File: config.mk
export PLATFORM = ihp-sg13g2
export DESIGN_NAME = maxpool_sub
export DESIGN_NICKNAME = d
export VERILOG_FILES = /design/src/rtl/maxpool_sub_pkg.sv /design/src/rtl/maxpool_sub_max2.sv /design/src/rtl/maxpool_sub.sv
export SDC_FILE = /design/constraint.sdc
export NUM_CORES = 1
export LEC_CHECK = 0
export ABC_AREA = 1
export ABC_CLOCK_PERIOD_IN_PS = 1740
export BUFFER_PORTS_ARGS = -buffer_cell sg13g2_buf_4
export CORE_ASPECT_RATIO = 0.6
export CORE_MARGIN = 20
export CORE_UTILIZATION = 50
export DETAILED_ROUTE_END_ITERATION = 10
export PLACE_DENSITY = 0.73
export SYNTH_ARGS = -nofsm -noshare
export SYNTH_HDL_FRONTEND = slang
export SYNTH_SLANG_ARGS = --single-unit
export TNS_END_PERCENT = 100
File: constraint.sdc
create_clock -name clk -period 1.74 [get_ports clk]
set_clock_uncertainty 0.1 [all_clocks]
set_input_delay 0 -clock clk [delete_from_list [all_inputs] [get_ports clk]]
set_output_delay 0 -clock clk [all_outputs]
set_load 0.03 [all_outputs]
File: src/rtl/maxpool_sub_pkg.sv
// maxpool_sub_pkg
// Shared defines for the convolution / pooling datapath.
//   DATAW  : signed fixed-point data word, 4 integer + 16 fraction bits
//   ADDRW  : convolution-result address {row[5:0], col[5:0]} (64x64 image)
//   POOLW  : pooled address {row[4:0], col[4:0]} (32x32 map)
// Also provides the window-slot constants and two address helpers used by
// the 2x2 max-pool block.
package maxpool_sub_pkg;

  localparam int DATAW = 20;
  localparam int ADDRW = 12;
  localparam int POOLW = 10;

  typedef logic signed [DATAW-1:0] dataT;
  typedef logic [ADDRW-1:0]        convAddrT;
  typedef logic [POOLW-1:0]        poolAddrT;

  // Position of a result inside its 2x2 window: {row odd, col odd}.
  localparam logic [1:0] SLOT0 = 2'd0;  // (even, even)
  localparam logic [1:0] SLOT1 = 2'd1;  // (even, odd)
  localparam logic [1:0] SLOT2 = 2'd2;  // (odd,  even)
  localparam logic [1:0] SLOT3 = 2'd3;  // (odd,  odd)

  // Pooled outputs per frame is 32*32; the counter wraps after this value.
  localparam logic [POOLW-1:0] FRAME_LAST = 10'd1023;

  // Slot of a convolution address: {row[0], col[0]}.
  function automatic logic [1:0] slotOf(input convAddrT addr);
    return {addr[6], addr[0]};
  endfunction

  // Window base (pooled coordinate) of a convolution address.
  function automatic poolAddrT baseOf(input convAddrT addr);
    return {addr[11:7], addr[5:1]};
  endfunction

endpackage

File: src/rtl/maxpool_sub_max2.sv
// max2
// Combinational signed maximum of two DATAW operands.
// Ports:
//   a   : candidate (new) value
//   b   : stored value
//   max : a when a is strictly greater than b, otherwise b, so a tie keeps
//         the stored operand.
module max2
  import maxpool_sub_pkg::*;
(
  input  logic signed [DATAW-1:0] a,
  input  logic signed [DATAW-1:0] b,
  output logic signed [DATAW-1:0] max
);

  assign max = (a > b) ? a : b;

endmodule

File: src/rtl/maxpool_sub.sv
// maxpool_sub
// 2x2 max-pooling of two kernel result streams coming out of the
// convolution block. Four consecutive strobes in producer order
// (r,c),(r,c+1),(r+1,c),(r+1,c+1) form one window; the maximum of each
// kernel over the window is emitted with the pooled coordinate.
//
// Ports:
//   clk, reset      : clock (rising edge), synchronous active-low reset
//   en              : pooling phase enable; low clears the window state
//   convValid       : one-cycle strobe qualifying convAddr/convK0/convK1
//   convAddr        : {row[5:0], col[5:0]} of the incoming result
//   convK0, convK1  : kernel-0 / kernel-1 results (signed, post-ReLU)
//   poolValid       : one-cycle strobe qualifying poolAddr/poolK0/poolK1
//   poolAddr        : {row[4:0], col[4:0]} of the pooled window
//   poolK0, poolK1  : window maxima, held until the next poolValid
//   frameDone       : asserted with the 1024th poolValid of a frame
//   seqErr          : sticky, set by any out-of-order input since reset
//
// Handshake: there is no back-pressure. An input is consumed on every
// rising edge where en and convValid are both high (one per cycle is
// sustained); an output is presented for exactly the cycle poolValid is
// high, the cycle after the edge that consumed the slot-3 input, and the
// consumer must take it then.
module maxpool_sub
  import maxpool_sub_pkg::*;
(
  input  logic             clk,
  input  logic             reset,
  input  logic             en,
  input  logic             convValid,
  input  logic [ADDRW-1:0] convAddr,
  input  logic [DATAW-1:0] convK0,
  input  logic [DATAW-1:0] convK1,
  output logic             poolValid,
  output logic [POOLW-1:0] poolAddr,
  output logic [DATAW-1:0] poolK0,
  output logic [DATAW-1:0] poolK1,
  output logic             frameDone,
  output logic             seqErr
);

  // Window state
  logic [1:0]       slotCnt;   // expected slot of the next input
  logic [POOLW-1:0] base;      // pooled coordinate latched at slot 0
  logic [DATAW-1:0] maxK0;
  logic [DATAW-1:0] maxK1;
  logic [POOLW-1:0] outCnt;    // pooled outputs issued in this frame

  // Decode of the incoming strobe
  logic [1:0]       inSlot;
  logic [POOLW-1:0] inBase;
  logic             strobe;
  logic             inOrder;
  logic             accept;
  logic             mismatch;
  logic             restart;
  logic             complete;
  logic [DATAW-1:0] newMaxK0;
  logic [DATAW-1:0] newMaxK1;

  assign inSlot = slotOf(convAddr);
  assign inBase = baseOf(convAddr);
  assign strobe = en & convValid;

  // Slot 0 opens a window, so only its slot is checked; later slots must
  // also belong to the window opened by slot 0.
  assign inOrder  = (inSlot == slotCnt) && ((slotCnt == SLOT0) || (inBase == base));
  assign accept   = strobe & inOrder;
  assign mismatch = strobe & ~inOrder;
  // An out-of-order slot-0 input is itself a valid window start.
  assign restart  = mismatch & (inSlot == SLOT0);
  assign complete = accept & (slotCnt == SLOT3);

  // The incoming value is operand a, so a tie keeps the stored maximum.
  max2 u_max2K0 (
    .a   (convK0),
    .b   (maxK0),
    .max (newMaxK0)
  );

  max2 u_max2K1 (
    .a   (convK1),
    .b   (maxK1),
    .max (newMaxK1)
  );

  // Slot counter and running maxima
  always_ff @(posedge clk) begin
    if (!reset) begin
      slotCnt <= SLOT0;
      base    <= '0;
      maxK0   <= '0;
      maxK1   <= '0;
    end else if (!en) begin
      slotCnt <= SLOT0;
    end else if (accept) begin
      slotCnt <= slotCnt + 2'd1;
      if (slotCnt == SLOT0) begin
        base  <= inBase;
        maxK0 <= convK0;
        maxK1 <= convK1;
      end else begin
        maxK0 <= newMaxK0;
        maxK1 <= newMaxK1;
      end
    end else if (restart) begin
      slotCnt <= SLOT1;
      base    <= inBase;
      maxK0   <= convK0;
      maxK1   <= convK1;
    end else if (mismatch) begin
      slotCnt <= SLOT0;
    end
  end

  // Output registers and frame counter
  always_ff @(posedge clk) begin
    if (!reset) begin
      poolValid <= 1'b0;
      frameDone <= 1'b0;
      poolAddr  <= '0;
      poolK0    <= '0;
      poolK1    <= '0;
      outCnt    <= '0;
    end else begin
      poolValid <= 1'b0;
      frameDone <= 1'b0;
      if (complete) begin
        poolValid <= 1'b1;
        frameDone <= (outCnt == FRAME_LAST);
        poolAddr  <= base;
        poolK0    <= newMaxK0;
        poolK1    <= newMaxK1;
        outCnt    <= outCnt + 10'd1;
      end
    end
  end

  // Sticky sequence error
  always_ff @(posedge clk) begin
    if (!reset) begin
      seqErr <= 1'b0;
    end else if (mismatch) begin
      seqErr <= 1'b1;
    end
  end

endmodule

==> results by group, run 1 <==
Status
  • Outcome: finished, violations left
  • Failing checks: fanout limit, setup timing

Cells and area
  • Commonest non-fill, non-tap cell in the layout: tiehi
  • Layout Nets: 1,298
  • Layout Utilization: 0.8384
  • Final Cell Area: 18,800 µm²
  • Final Non-Filler Cells: 1,253
  • Commonest cells after routing, fill and taps aside: tiehi (115), buf_4 (113), dfrbpq_1 (107), o21ai_1 (105), a21oi_1 (102)
  • Layout area overhead: 59.32%
  • Fill count: 787
  • Fraction of layout instances using a drive strength above 1: 0.2857
  • Antenna diodes: 0

STA
  • Period minus WS final: 1942 ps
  • Slew Viols, Final: 0
  • Final period utilization: 1.116
  • Final Setup Violations: 77
  • Worst Max-Slew Pin Slew: 227.7 ps
  • Final setup margin: -201.6 ps
  • Unrepaired setup endpoints after global routing: yes
  • Fmax: 515.0 MHz
  • Hold Slack: 112.0 ps
  • Max-fanout violation count: 1
  • Relative slew slack: 0.9092
  • Final hold vios: 0

Die
  • Row cnt: 30
  • CORE AREA: 22,430 µm²
  • TAP cells: 0
  • Die width: 238.3 µm
  • DIE AREA: 37,900 µm²
  • Initial Utilization: 0.5262
  • I/O Pins: 109
  • DIE HEIGHT: 159 µm

Clock tree
  • Worst-skew pair later-pin latency: 370 ps
  • Root Buffer: buf_8
  • Clk sinks: 115
  • H-tree levels: 5
  • Max clock buf depth: 3
  • Clock slew at reported path FFs: 20 ps
  • Num CTS Buffers: 49
  • CTS tree: built

Logic synthesis
  • Mux contribution to synthesized area: 0
  • Seq/Total Area, Yosys: 0.4775
  • Yosys warns: 1
  • Avg Cell Area, Syn: 14.24 µm²
  • Largest family of logic cells by synthesized area: compound AO/OA/AOI/OAI gates
  • Synth top area cells: dfrbpq_1 (48%), a21oi_1 (9.4%), o21ai_1 (8.1%), nand2_1 (6.4%), inv_1 (4.3%)
  • Cell variety after synth: 31
  • Synthesized area: 11,800 µm²
  • Mapped Cells: 829
  • Post-synth top area cell: dfrbpq_1
  • Flops & latches, synth: 115
  • Simple-gate share of the synthesized area: 0.2068
  • Post-synthesis compound-gate area fraction: 0.2104
  • Synth top area share: 0.4775
  • XOR/XNOR share of the synthesized area: 0.01599

Setup path
  • Worst path cell trace: inv_2 -> nand2_1 -> nand3_1 -> nor2_2 -> nand3b_1 -> nand2_1 -> buf_1 -> and2_1 -> nand2_2 -> nor2b_2 -> inv_2 -> nand2_2 -> buf_8 -> buf_16 -> o21ai_1 -> a21oi_1
  • Startpoint types: flop
  • CP Buf/Inv Count: 5
  • Crit-path max FO: 8
  • Top Family by Delay on Critical Path: simple AND/OR/NAND/NOR gates
  • CP max stage delay: 210 ps
  • Slowest stage cell, crit path: dfrbpq_1
  • Crit path required time: 1870 ps
  • Setup crit end kind: flop
  • Worst EP arrival: 2070 ps
  • Setup Crit Path Kind: reg2reg

Detailed routing
  • 1st-iter DRT viols: 553
  • Drt pass-1 iters: 5
  • Final ANT Viol Nets: 0
  • Wire length per cell: 26.67 µm
  • Vias per cell: 5.915
  • Routed wire length: 33.42 mm
  • DRC Markers: 0
  • Vias post-DR: 7,412

Place
  • Placed cell count: 1,094
  • Dpl cell area: 14,550 µm²
  • GPL Wtd Cong: 0.5272
  • Port Buf Inserts: 108
  • DP Wirelength: 21.40 mm

Flow run
  • Max_cap viols: 0

Min path
  • Hold Path Class: in2reg

GRT
  • Initial antenna violation count: 0
  • Tot GR Track Use: 0.1012
  • Global-route wire length before repair: 45.45 mm
  • Grt ovf: 0
  • Vias in the first global route: 7,159
  • Largest net degree at the start of global routing: 17

Pwr
  • Worst vdd ir: 16.21 mV
  • P per Cell Area: 451.6 nW/µm²
  • Leakage: 430.3 nW
-- registers in the layout, indices dropped and copies added, names as in the netlist --
| name | count |
|---|---|
| base | 10 |
| frameDone | 1 |
| maxK0 | 20 |
| maxK1 | 20 |
| outCnt | 10 |
| poolAddr | 10 |
| poolK0 | 20 |
| poolK1 | 20 |
| poolValid | 1 |
| seqErr | 1 |
| slotCnt | 2 |
-- cells by family after synthesis --
| family | count (synthesis) |
|---|---|
| xor+xnor | 13 |
| simple gates | 287 |
| buf+inv | 148 |
| compound gates | 265 |
| flops | 115 |
| other cells | 1 |
-- cell usage after synthesis, drive strengths merged --
cell type,count
xnor2,6
nand2,111
nor2b,8
o21ai,105
dfrbpq,115
nand4,6
nor2,57
or2,3
nor3,19
and3,1
tiehi,1
nand3b,9
and2,3
a21oi,122
nand3,52
buf,47
a22oi,35
nor4,6
xor2,7
a221oi,3
inv,101
nand2b,12
-- tightest hold or removal path, delay by kind of cell --
kind	cells	cell delay [ps]
buffers and inverters	3	490
AO/OA/AOI/OAI	1	50
-- layout make-up --
class,instances,area [µm²],share of cell area
clock inverter,13,70.76,0.003764
clock buffer,49,1504,0.08000
timing repair buffer,295,4667,0.2482
multi-input combinational,565,5465,0.2907
inverter,101,611.5,0.03252
tie,115,834.6,0.04439
sequential,115,5648,0.3004
-- repair_timing --
action / CTS / global route
cloned: 0 / 0
setup buffers: 11 / 32
pin swaps: 16 / 61
hold buffers: 55 / 0
endpoints found under the setup margin: 64 / 111
gates resized for setup: 30 / 208
endpoints found under the hold margin: 93 / 0
-- report_power, final --
group          total, mW  switching (mW)  internal, mW
sequential          3.69          0.0287          3.66
clock               3.86            1.11          2.74
combinational      0.944           0.500         0.444
total               8.49            1.64          6.85
-- through the flow --
stage	power, mW	setup slack (ps)	TNS [ps]
3_5_place_dp	4.317	-76.46	-1173
2_1_floorplan	4.090	275.3	0
3_3_place_gp	4.312	-21.69	-57.04
5_1_grt	8.692	-358.1	-23290
4_1_cts	8.254	-20.64	-38.28
6_report	8.491	-201.6	-7784
-- layer usage --
layer | wire (µm) | track usage | vias to the layer above
Metal5 | 135 | 0 | -
Metal4 | 1969 | 0.0003437 | 12
Metal3 | 15090 | 0.1834 | 360
Metal2 | 16220 | 0.2250 | 3410
Metal1 | - | - | 3630
-- path summary, 6_finish.rpt --
kind	slack, ps	depth (start not counted)	startpoint	endpoint
setup / recovery	-200	16	base[3]	base[5]
hold / removal	110	4	convK0[19]	maxK0[19]
setup reg to reg	-200	16	base[3]	base[5]
hold reg to reg	200	2	outCnt[5]	outCnt[5]
(Power assumes the default switching activity.)
==> run 2: changes to the inputs <==
Settings changed: BUFFER_PORTS_ARGS -buffer_cell sg13g2_buf_4 to -buffer_cell sg13g2_buf_2, CORE_MARGIN 20 to 35.
==> results by group, run 2 (synthesis gave the netlist of run 1 again) <==
Status
  • Outcome: finished, violations left
  • Failing checks: fanout limit, setup timing

Clock tree
  • Clk sinks: 115 (unchanged)
  • Root Buffer: buf_8
  • CTS tree: built
  • H-tree levels: 5 (unchanged)
  • Num CTS Buffers: 49 (unchanged)
  • Max clock buf depth: 3 (unchanged)
  • Worst-skew pair later-pin latency: 370 ps (about the same)
  • Clock slew at reported path FFs: 20 ps (about the same)

Setup path
  • Startpoint types: flop
  • R2R Path End: poolK1[19]
  • Setup Crit Path Kind: reg2reg
  • FF-to-FF setup slack: -80 ps (+120 ps)
  • Slowest stage cell, crit path: dfrbpq_2
  • CP max stage delay: 180 ps (-30 ps)
  • Register-to-Register Path Depth: 14 (-2)
  • Setup crit end kind: flop
  • Worst path cell trace: xnor2_1 -> nand3_1 -> nor2_1 -> nand3b_1 -> nand2_1 -> nand4_1 -> buf_4 -> buf_1 -> buf_8 -> inv_8 -> buf_16 -> buf_1 -> nor2_1 -> nor3_1
  • Worst EP arrival: 1940 ps (-130 ps)
  • Worst r2r src: base[1]
  • Crit path required time: 1860 ps (about the same)
  • Crit-path max FO: 7 (-1)

STA
  • Max-fanout violation count: 1 (unchanged)
  • Unrepaired setup endpoints after global routing: yes
  • Fmax: 549.5 MHz (+6.7%)
  • Worst Max-Slew Pin Slew: 209.1 ps (-18.55 ps)
  • Period minus WS final: 1820 ps (-121.8 ps)
  • Relative slew slack: 0.9166 (+0.007397)
  • Final Setup Violations: 93 (+21%)
  • Slew Viols, Final: 0 (unchanged)
  • Final period utilization: 1.046 (-0.06998)
  • Final setup margin: -79.84 ps (+121.8 ps)
  • Final hold vios: 0 (unchanged)
  • Hold Slack: 113.5 ps (+1.567 ps)

Place
  • DP Wirelength: 22.67 mm (+5.9%)
  • Dpl cell area: 14,160 µm² (-2.7%)
  • Worst slack at placement: -30.64 ps (+45.82 ps)
  • GPL Wtd Cong: 0.5145 (-2.4%)
  • Placed cell count: 1,101 (+0.64%)
  • Port Buf Inserts: 108 (unchanged)

GRT
  • Grt ovf: 0 (unchanged)
  • Global-route wire length before repair: 45.56 mm (+0.24%)
  • Initial antenna violation count: 0 (unchanged)
  • Vias in the first global route: 7,105 (-0.75%)
  • Busiest grt layer: Metal2
  • Tot GR Track Use: 0.07598 (-0.02525)
  • Metal3 Track Usage GR: 0.1402 (-0.04321)
  • Metal2 usage: 0.1653 (-0.05968)
  • Global Route Metal4 Usage: 0.0004145 (+0.00007084)
  • Largest net degree at the start of global routing: 17 (unchanged)

Cells and area
  • Fill count: 892 (+13%)
  • Final Non-Filler Cells: 1,266 (+1.0%)
  • Layout area overhead: 50.75%
  • Final Cell Area: 17,790 µm² (-5.4%)
  • Layout Nets: 1,311 (+1.0%)
  • Commonest non-fill, non-tap cell in the layout: buf_2
  • Fraction of layout instances using a drive strength above 1: 0.2275 (-0.05823)
  • Antenna diodes: 0 (unchanged)
  • Commonest cells after routing, fill and taps aside: buf_2 (126), a21oi_1 (120), tiehi (115), dfrbpq_1 (110), o21ai_1 (105)

Min path
  • Hold Path Class: in2reg
  • Hold Path Cell Cnt: 4 (unchanged)
  • WHS Endpoint: slotCnt[1]
  • Hold Crit Start: en

Die
  • TAP cells: 0 (unchanged)
  • DIE AREA: 50,720 µm² (+34%)
  • Die width: 268.3 µm (+13%)
  • Row cnt: 30 (unchanged)
  • DIE HEIGHT: 189 µm (+19%)
  • Initial Utilization: 0.5249 (-0.001274)
  • I/O Pins: 109 (unchanged)
  • CORE AREA: 22,480 µm² (+0.24%)

Detailed routing
  • Drt pass-1 iters: 4 (-1)
  • Wire length per cell: 24.62 µm (-7.7%)
  • Vias post-DR: 7,037 (-5.1%)
  • Final ANT Viol Nets: 0 (unchanged)
  • DRC Markers: 0 (unchanged)
  • Vias per cell: 5.558 (-6.0%)
  • Routed wire length: 31.17 mm (-6.7%)
  • 1st-iter DRT viols: 326 (-41%)

Pwr
  • Worst vdd ir: 11.40 mV (-30%)
  • P per Cell Area: 468.9 nW/µm² (+3.8%)
  • Final Total Pwr: 8.342 mW (-1.8%)
  • Leakage: 461.1 nW (+7.2%)

Flow run
  • Max_cap viols: 0 (unchanged)
-- run 2: what timing repair did --
action / CTS / global route
hold buffers: 55 / 0
setup endpoints to repair: 62 / 111
pin swaps: 8 / 58
endpoints found under the hold margin: 93 / 0
gates resized for setup: 10 / 111
setup buffers: 11 / 38
-- run 2: per-stage QoR --
step,setup TNS [ps],utilization
2_1_floorplan,0,-
4_1_cts,-257.2,0.7455
5_1_grt,-20070,0.7914
3_3_place_gp,-119.5,0.6298
6_report,-3417,0.7914
3_5_place_dp,-177.6,0.6298
-- run 2: final cells by class --
cell class / count / area (µm²) / share of cell area
tie cells: 115 / 834.6 / 0.04691
repair buffers: 308 / 3923 / 0.2205
multi-input cells: 565 / 5220 / 0.2934
inverters: 101 / 595.1 / 0.03345
clock buffers: 49 / 1504 / 0.08455
flip-flops and latches: 115 / 5643 / 0.3172
clock inverters: 13 / 70.76 / 0.003978
-- run 2: worst max-delay path by stage --
stage                   start         end  depth (start not counted)  slack [ps]
global route          base[1]   frameDone                         12        -260
detailed placement  maxK1[10]   maxK1[13]                         16         -30
CTS                   base[1]   frameDone                         12         -30
finish                base[1]  poolK1[19]                         14         -80
floorplan             base[1]   maxK0[10]                         16         280
global placement      base[1]   poolK0[6]                         12         -20
-- run 2: power breakdown --
group	switching (mW)	internal, mW
logic	0.438	0.363
registers	0.0251	3.66
clock network	1.11	2.74
-- run 2: layer usage --
| layer | vias to the layer above | wire length [µm] |
|---|---|---|
| Metal1 | 3640 | - |
| Metal2 | 3199 | 15120 |
| Metal3 | 193 | 15010 |
| Metal4 | 5 | 1016 |
| Metal5 | - | 24 |
-- run 2: worst max-delay path, delay by kind of cell, from the launching register on --
kind / cells / cell delay, ps
DFF: 1 / 180
buffers and inverters: 6 / 530
and+or+nand+nor: 7 / 770
xor gates and xnor gates: 1 / 90
==> run 3: changes to the inputs <==
Settings changed: ABC_AREA 1 to default, CORE_ASPECT_RATIO 0.6 to 0.9, PLACE_DENSITY 0.73 to 0.72, SLEW_MARGIN from default to 0.
==> results by group, run 3 <==
Status
  • Outcome: finished, violations left
  • Failing checks: fanout limit, setup timing

Die
  • DIE HEIGHT: 221.1 µm (+17%)
  • CORE AREA: 24,700 µm² (+9.9%)
  • Die width: 237.9 µm (-11%)
  • TAP cells: 0 (unchanged)
  • I/O Pins: 109 (unchanged)
  • Initial Utilization: 0.5139 (-0.01102)
  • DIE AREA: 52,620 µm² (+3.8%)
  • Row cnt: 39 (+30%)

Logic synthesis
  • Synth top area share: 0.4439 (-0.03356)
  • Synth top cells by count: dfrbpq_1 (115), a21oi_1 (79), nor2_1 (71)
  • Most common cell in the netlist: dfrbpq_1
  • Mapped Cells: 824 (-0.60%)
  • Avg Cell Area, Syn: 15.40 µm² (+8.2%)
  • Yosys warns: 1 (unchanged)
  • Post-synth top area cell: dfrbpq_1
  • Cell variety after synth: 37 (+19%)
  • Flops & latches, synth: 115 (unchanged)
  • Top FF cell, synth: dfrbpq_1
  • Seq/Total Area, Yosys: 0.4439 (-0.03356)
  • Synthesized area: 12,690 µm² (+7.5%)
  • Synth top area cells: dfrbpq_1 (44%), mux2_1 (7.7%), a21oi_1 (5.6%), o21ai_1 (4.4%), nor2_1 (4.1%)

STA
  • Period minus WS final: 1818 ps (-2.248 ps)
  • Fin Setup TNS: -1769 ps (+1648 ps)
  • Max-fanout violation count: 1 (unchanged)
  • Slew Viols, Final: 0 (unchanged)
  • Final Setup Violations: 38 (-59%)
  • Unrepaired setup endpoints after global routing: yes
  • Final hold vios: 0 (unchanged)
  • Worst Max-Slew Pin Slew: 337.3 ps (+128.2 ps)
  • Final period utilization: 1.045 (-0.001292)
  • Final setup margin: -77.59 ps (+2.248 ps)
  • Fmax: 550.2 MHz (+0.12%)
  • Relative slew slack: 0.8655 (-0.05113)

Setup path
  • FF-to-FF setup slack: -80 ps (about the same)
  • Setup crit end kind: flop
  • Setup Crit Path Kind: reg2reg
  • R2R Path End: poolK1[8]
  • Worst r2r src: maxK1[11]
  • Worst EP arrival: 1960 ps (+20 ps)
  • Register-to-Register Path Depth: 12 (-2)
  • Crit path required time: 1880 ps (+20 ps)
  • Crit-path max FO: 8 (+1)
  • Startpoint types: flop

Pwr
  • Flop pwr share: 0.453 (+0.011)
  • Leakage: 528.6 nW (+15%)
  • Clock share of power: 0.479 (+0.017)
  • Worst vdd ir: 14.54 mV (+27%)
  • P_int: 6.632 mW (-2.0%)
  • P per Cell Area: 426.9 nW/µm² (-9.0%)
  • Logic pwr share: 0.068 (-0.028)
  • Switch Pwr: 1.392 mW (-12%)
  • Switching Fraction: 0.1735 (-0.01543)

Min path
  • Hold Crit Start: convAddr[5]
  • Hold Path Class: in2reg
  • Hold Path Cell Cnt: 4 (unchanged)
  • WHS Endpoint: base[4]

Cells and area
  • Antenna diodes: 0 (unchanged)
  • Commonest cells after routing, fill and taps aside: buf_2 (127), tiehi (115), dfrbpq_1 (105), buf_1 (96), nor2_1 (69)
  • Layout Nets: 1,303 (-0.61%)
  • Layout area overhead: 48.12%
  • Fill count: 1,048 (+17%)
  • Commonest non-fill, non-tap cell in the layout: buf_2
  • Layout Utilization: 0.7612 (-0.03014)
  • Fraction of layout instances using a drive strength above 1: 0.2512 (+0.02370)
  • Final Non-Filler Cells: 1,258 (-0.63%)

GRT
  • Metal3 Track Usage GR: 0.1133 (-0.02691)
  • Global-route wire length before repair: 44.80 mm (-1.7%)
  • Vias in the first global route: 6,976 (-1.8%)
  • Busiest grt layer: Metal2
  • Grt ovf: 0 (unchanged)
  • Tot GR Track Use: 0.07214 (-0.003845)
  • Initial antenna violation count: 0 (unchanged)
  • Largest net degree at the start of global routing: 17 (unchanged)
  • Global Route Metal4 Usage: 0.001568 (+0.001153)
  • Metal2 usage: 0.1816 (+0.01632)

Clock tree
  • CTS tree: built
  • Num CTS Buffers: 49 (unchanged)
  • Worst-skew pair later-pin latency: 370 ps (about the same)
  • Max clock buf depth: 3 (unchanged)
  • H-tree levels: 5 (unchanged)
  • Clk sinks: 115 (unchanged)
  • Clock slew at reported path FFs: 20 ps (about the same)
  • Root Buffer: buf_8

Place
  • Placed cell count: 1,111 (+0.91%)
  • GPL Wtd Cong: 0.5115 (-0.58%)
  • Port Buf Inserts: 108 (unchanged)
  • DP Wirelength: 21.99 mm (-3.0%)

Detailed routing
  • DRC Markers: 0 (unchanged)
  • 1st-iter DRT viols: 317 (-2.8%)
  • Routed wire length: 30.69 mm (-1.5%)
  • Final ANT Viol Nets: 0 (unchanged)
  • Vias per cell: 5.479 (-1.4%)
  • Drt pass-1 iters: 5 (+1)
  • Vias post-DR: 6,893 (-2.0%)
  • Wire length per cell: 24.40 µm (-0.90%)

Flow run
  • Max_cap viols: 0 (unchanged)
run 3: cell count changes after synthesis, moves of 16 or more:
cell	change
inv_1	-42
mux2_1	+54
a21oi_1	-43
nand2b_1	+20
nor2_1	+16
o21ai_1	-44
and2_1	+32
nand2_1	-39
nand3_1	-43
nor2b_1	+16
xor2_1	+17
a22oi_1	-31
nor4_1	+25
run 3: layout make-up:
class / instances / area [µm²] / area share
Timing Repair Buffer: 317 / 3705 / 0.1971
Inverter: 51 / 277.6 / 0.01477
Clock inverter: 13 / 70.76 / 0.003764
Sequential cell: 115 / 5652 / 0.3006
Clock buffer: 49 / 1504 / 0.08001
Tie cell: 115 / 834.6 / 0.04440
Multi-Input combinational cell: 598 / 6755 / 0.3593
run 3: repair_timing:
action | in CTS | in global routing
pin swaps | 27 | 61
endpoints found under the setup margin | 87 | 94
resized for setup | 20 | 128
endpoints found under the hold margin | 101 | 0
setup buffers | 10 | 22
hold buffers | 59 | 0
run 3: kinds of logic (layout without fill, tap and decap cells):
kind of cell | after synthesis | in the layout | synth area share
DFF | 115 | 115 | 0.4439
other | 1 | 115 | 0.0005718
AOI/OAI and AO/OA | 152 | 152 | 0.1125
buffers and inverters | 110 | 430 | 0.06848
muxes | 54 | 54 | 0.07720
and+or+nand+nor | 349 | 349 | 0.2482
xor gates and xnor gates | 43 | 43 | 0.04918
run 3: per-layer routing:
layer	wire, µm	up-vias
Metal1	-	3628
Metal2	17270	3118
Metal3	12540	145
Metal4	874	2
Metal5	4	-
run 3: power by group through the flow:
stage	logic [mW]	registers, mW	clock network (mW)
detailed placement	0.416	3.66	0
global placement	0.410	3.66	0
finish	0.545	3.63	3.85
global route	0.593	3.63	4.02
CTS	0.509	3.63	3.86
floorplan	0.267	3.66	0
run 3: worst max path at each step:
stage / slack [ps] / start / to / cells past startpoint
2_1_floorplan: 60 / maxK1[15] / poolK1[14] / 10
3_3_place_gp: -160 / maxK1[14] / poolK1[17] / 10
3_5_place_dp: -160 / maxK1[11] / poolK1[8] / 10
4_1_cts: -80 / maxK1[12] / poolK1[17] / 11
5_1_grt: -190 / maxK0[12] / poolK0[15] / 11
6_report: -80 / maxK1[11] / poolK1[8] / 12
run 3: critical path: stages, from the launching register on:
cell and delay, ps:
dfrbpq_2 180, xor2_1 110, nor4_2 200, nand4_1 140, buf_2 110, a221oi_1 90, buf_2 130, nor4_2 50
nor3_2 150, buf_8 130, buf_16 80, mux2_1 170, a21oi_2 70
run 3: stage by stage:
stage	hold slack, ps	total power, mW	setup WS [ps]	cell area (µm²)
2_1_floorplan	-6.377	3.924	62.08	13520
3_3_place_gp	85.16	4.068	-156.3	15070
3_5_place_dp	87.22	4.074	-161.5	15070
4_1_cts	74.35	7.999	-77.15	17790
5_1_grt	71.38	8.248	-190.0	18800
6_report	97.01	8.024	-77.59	18800
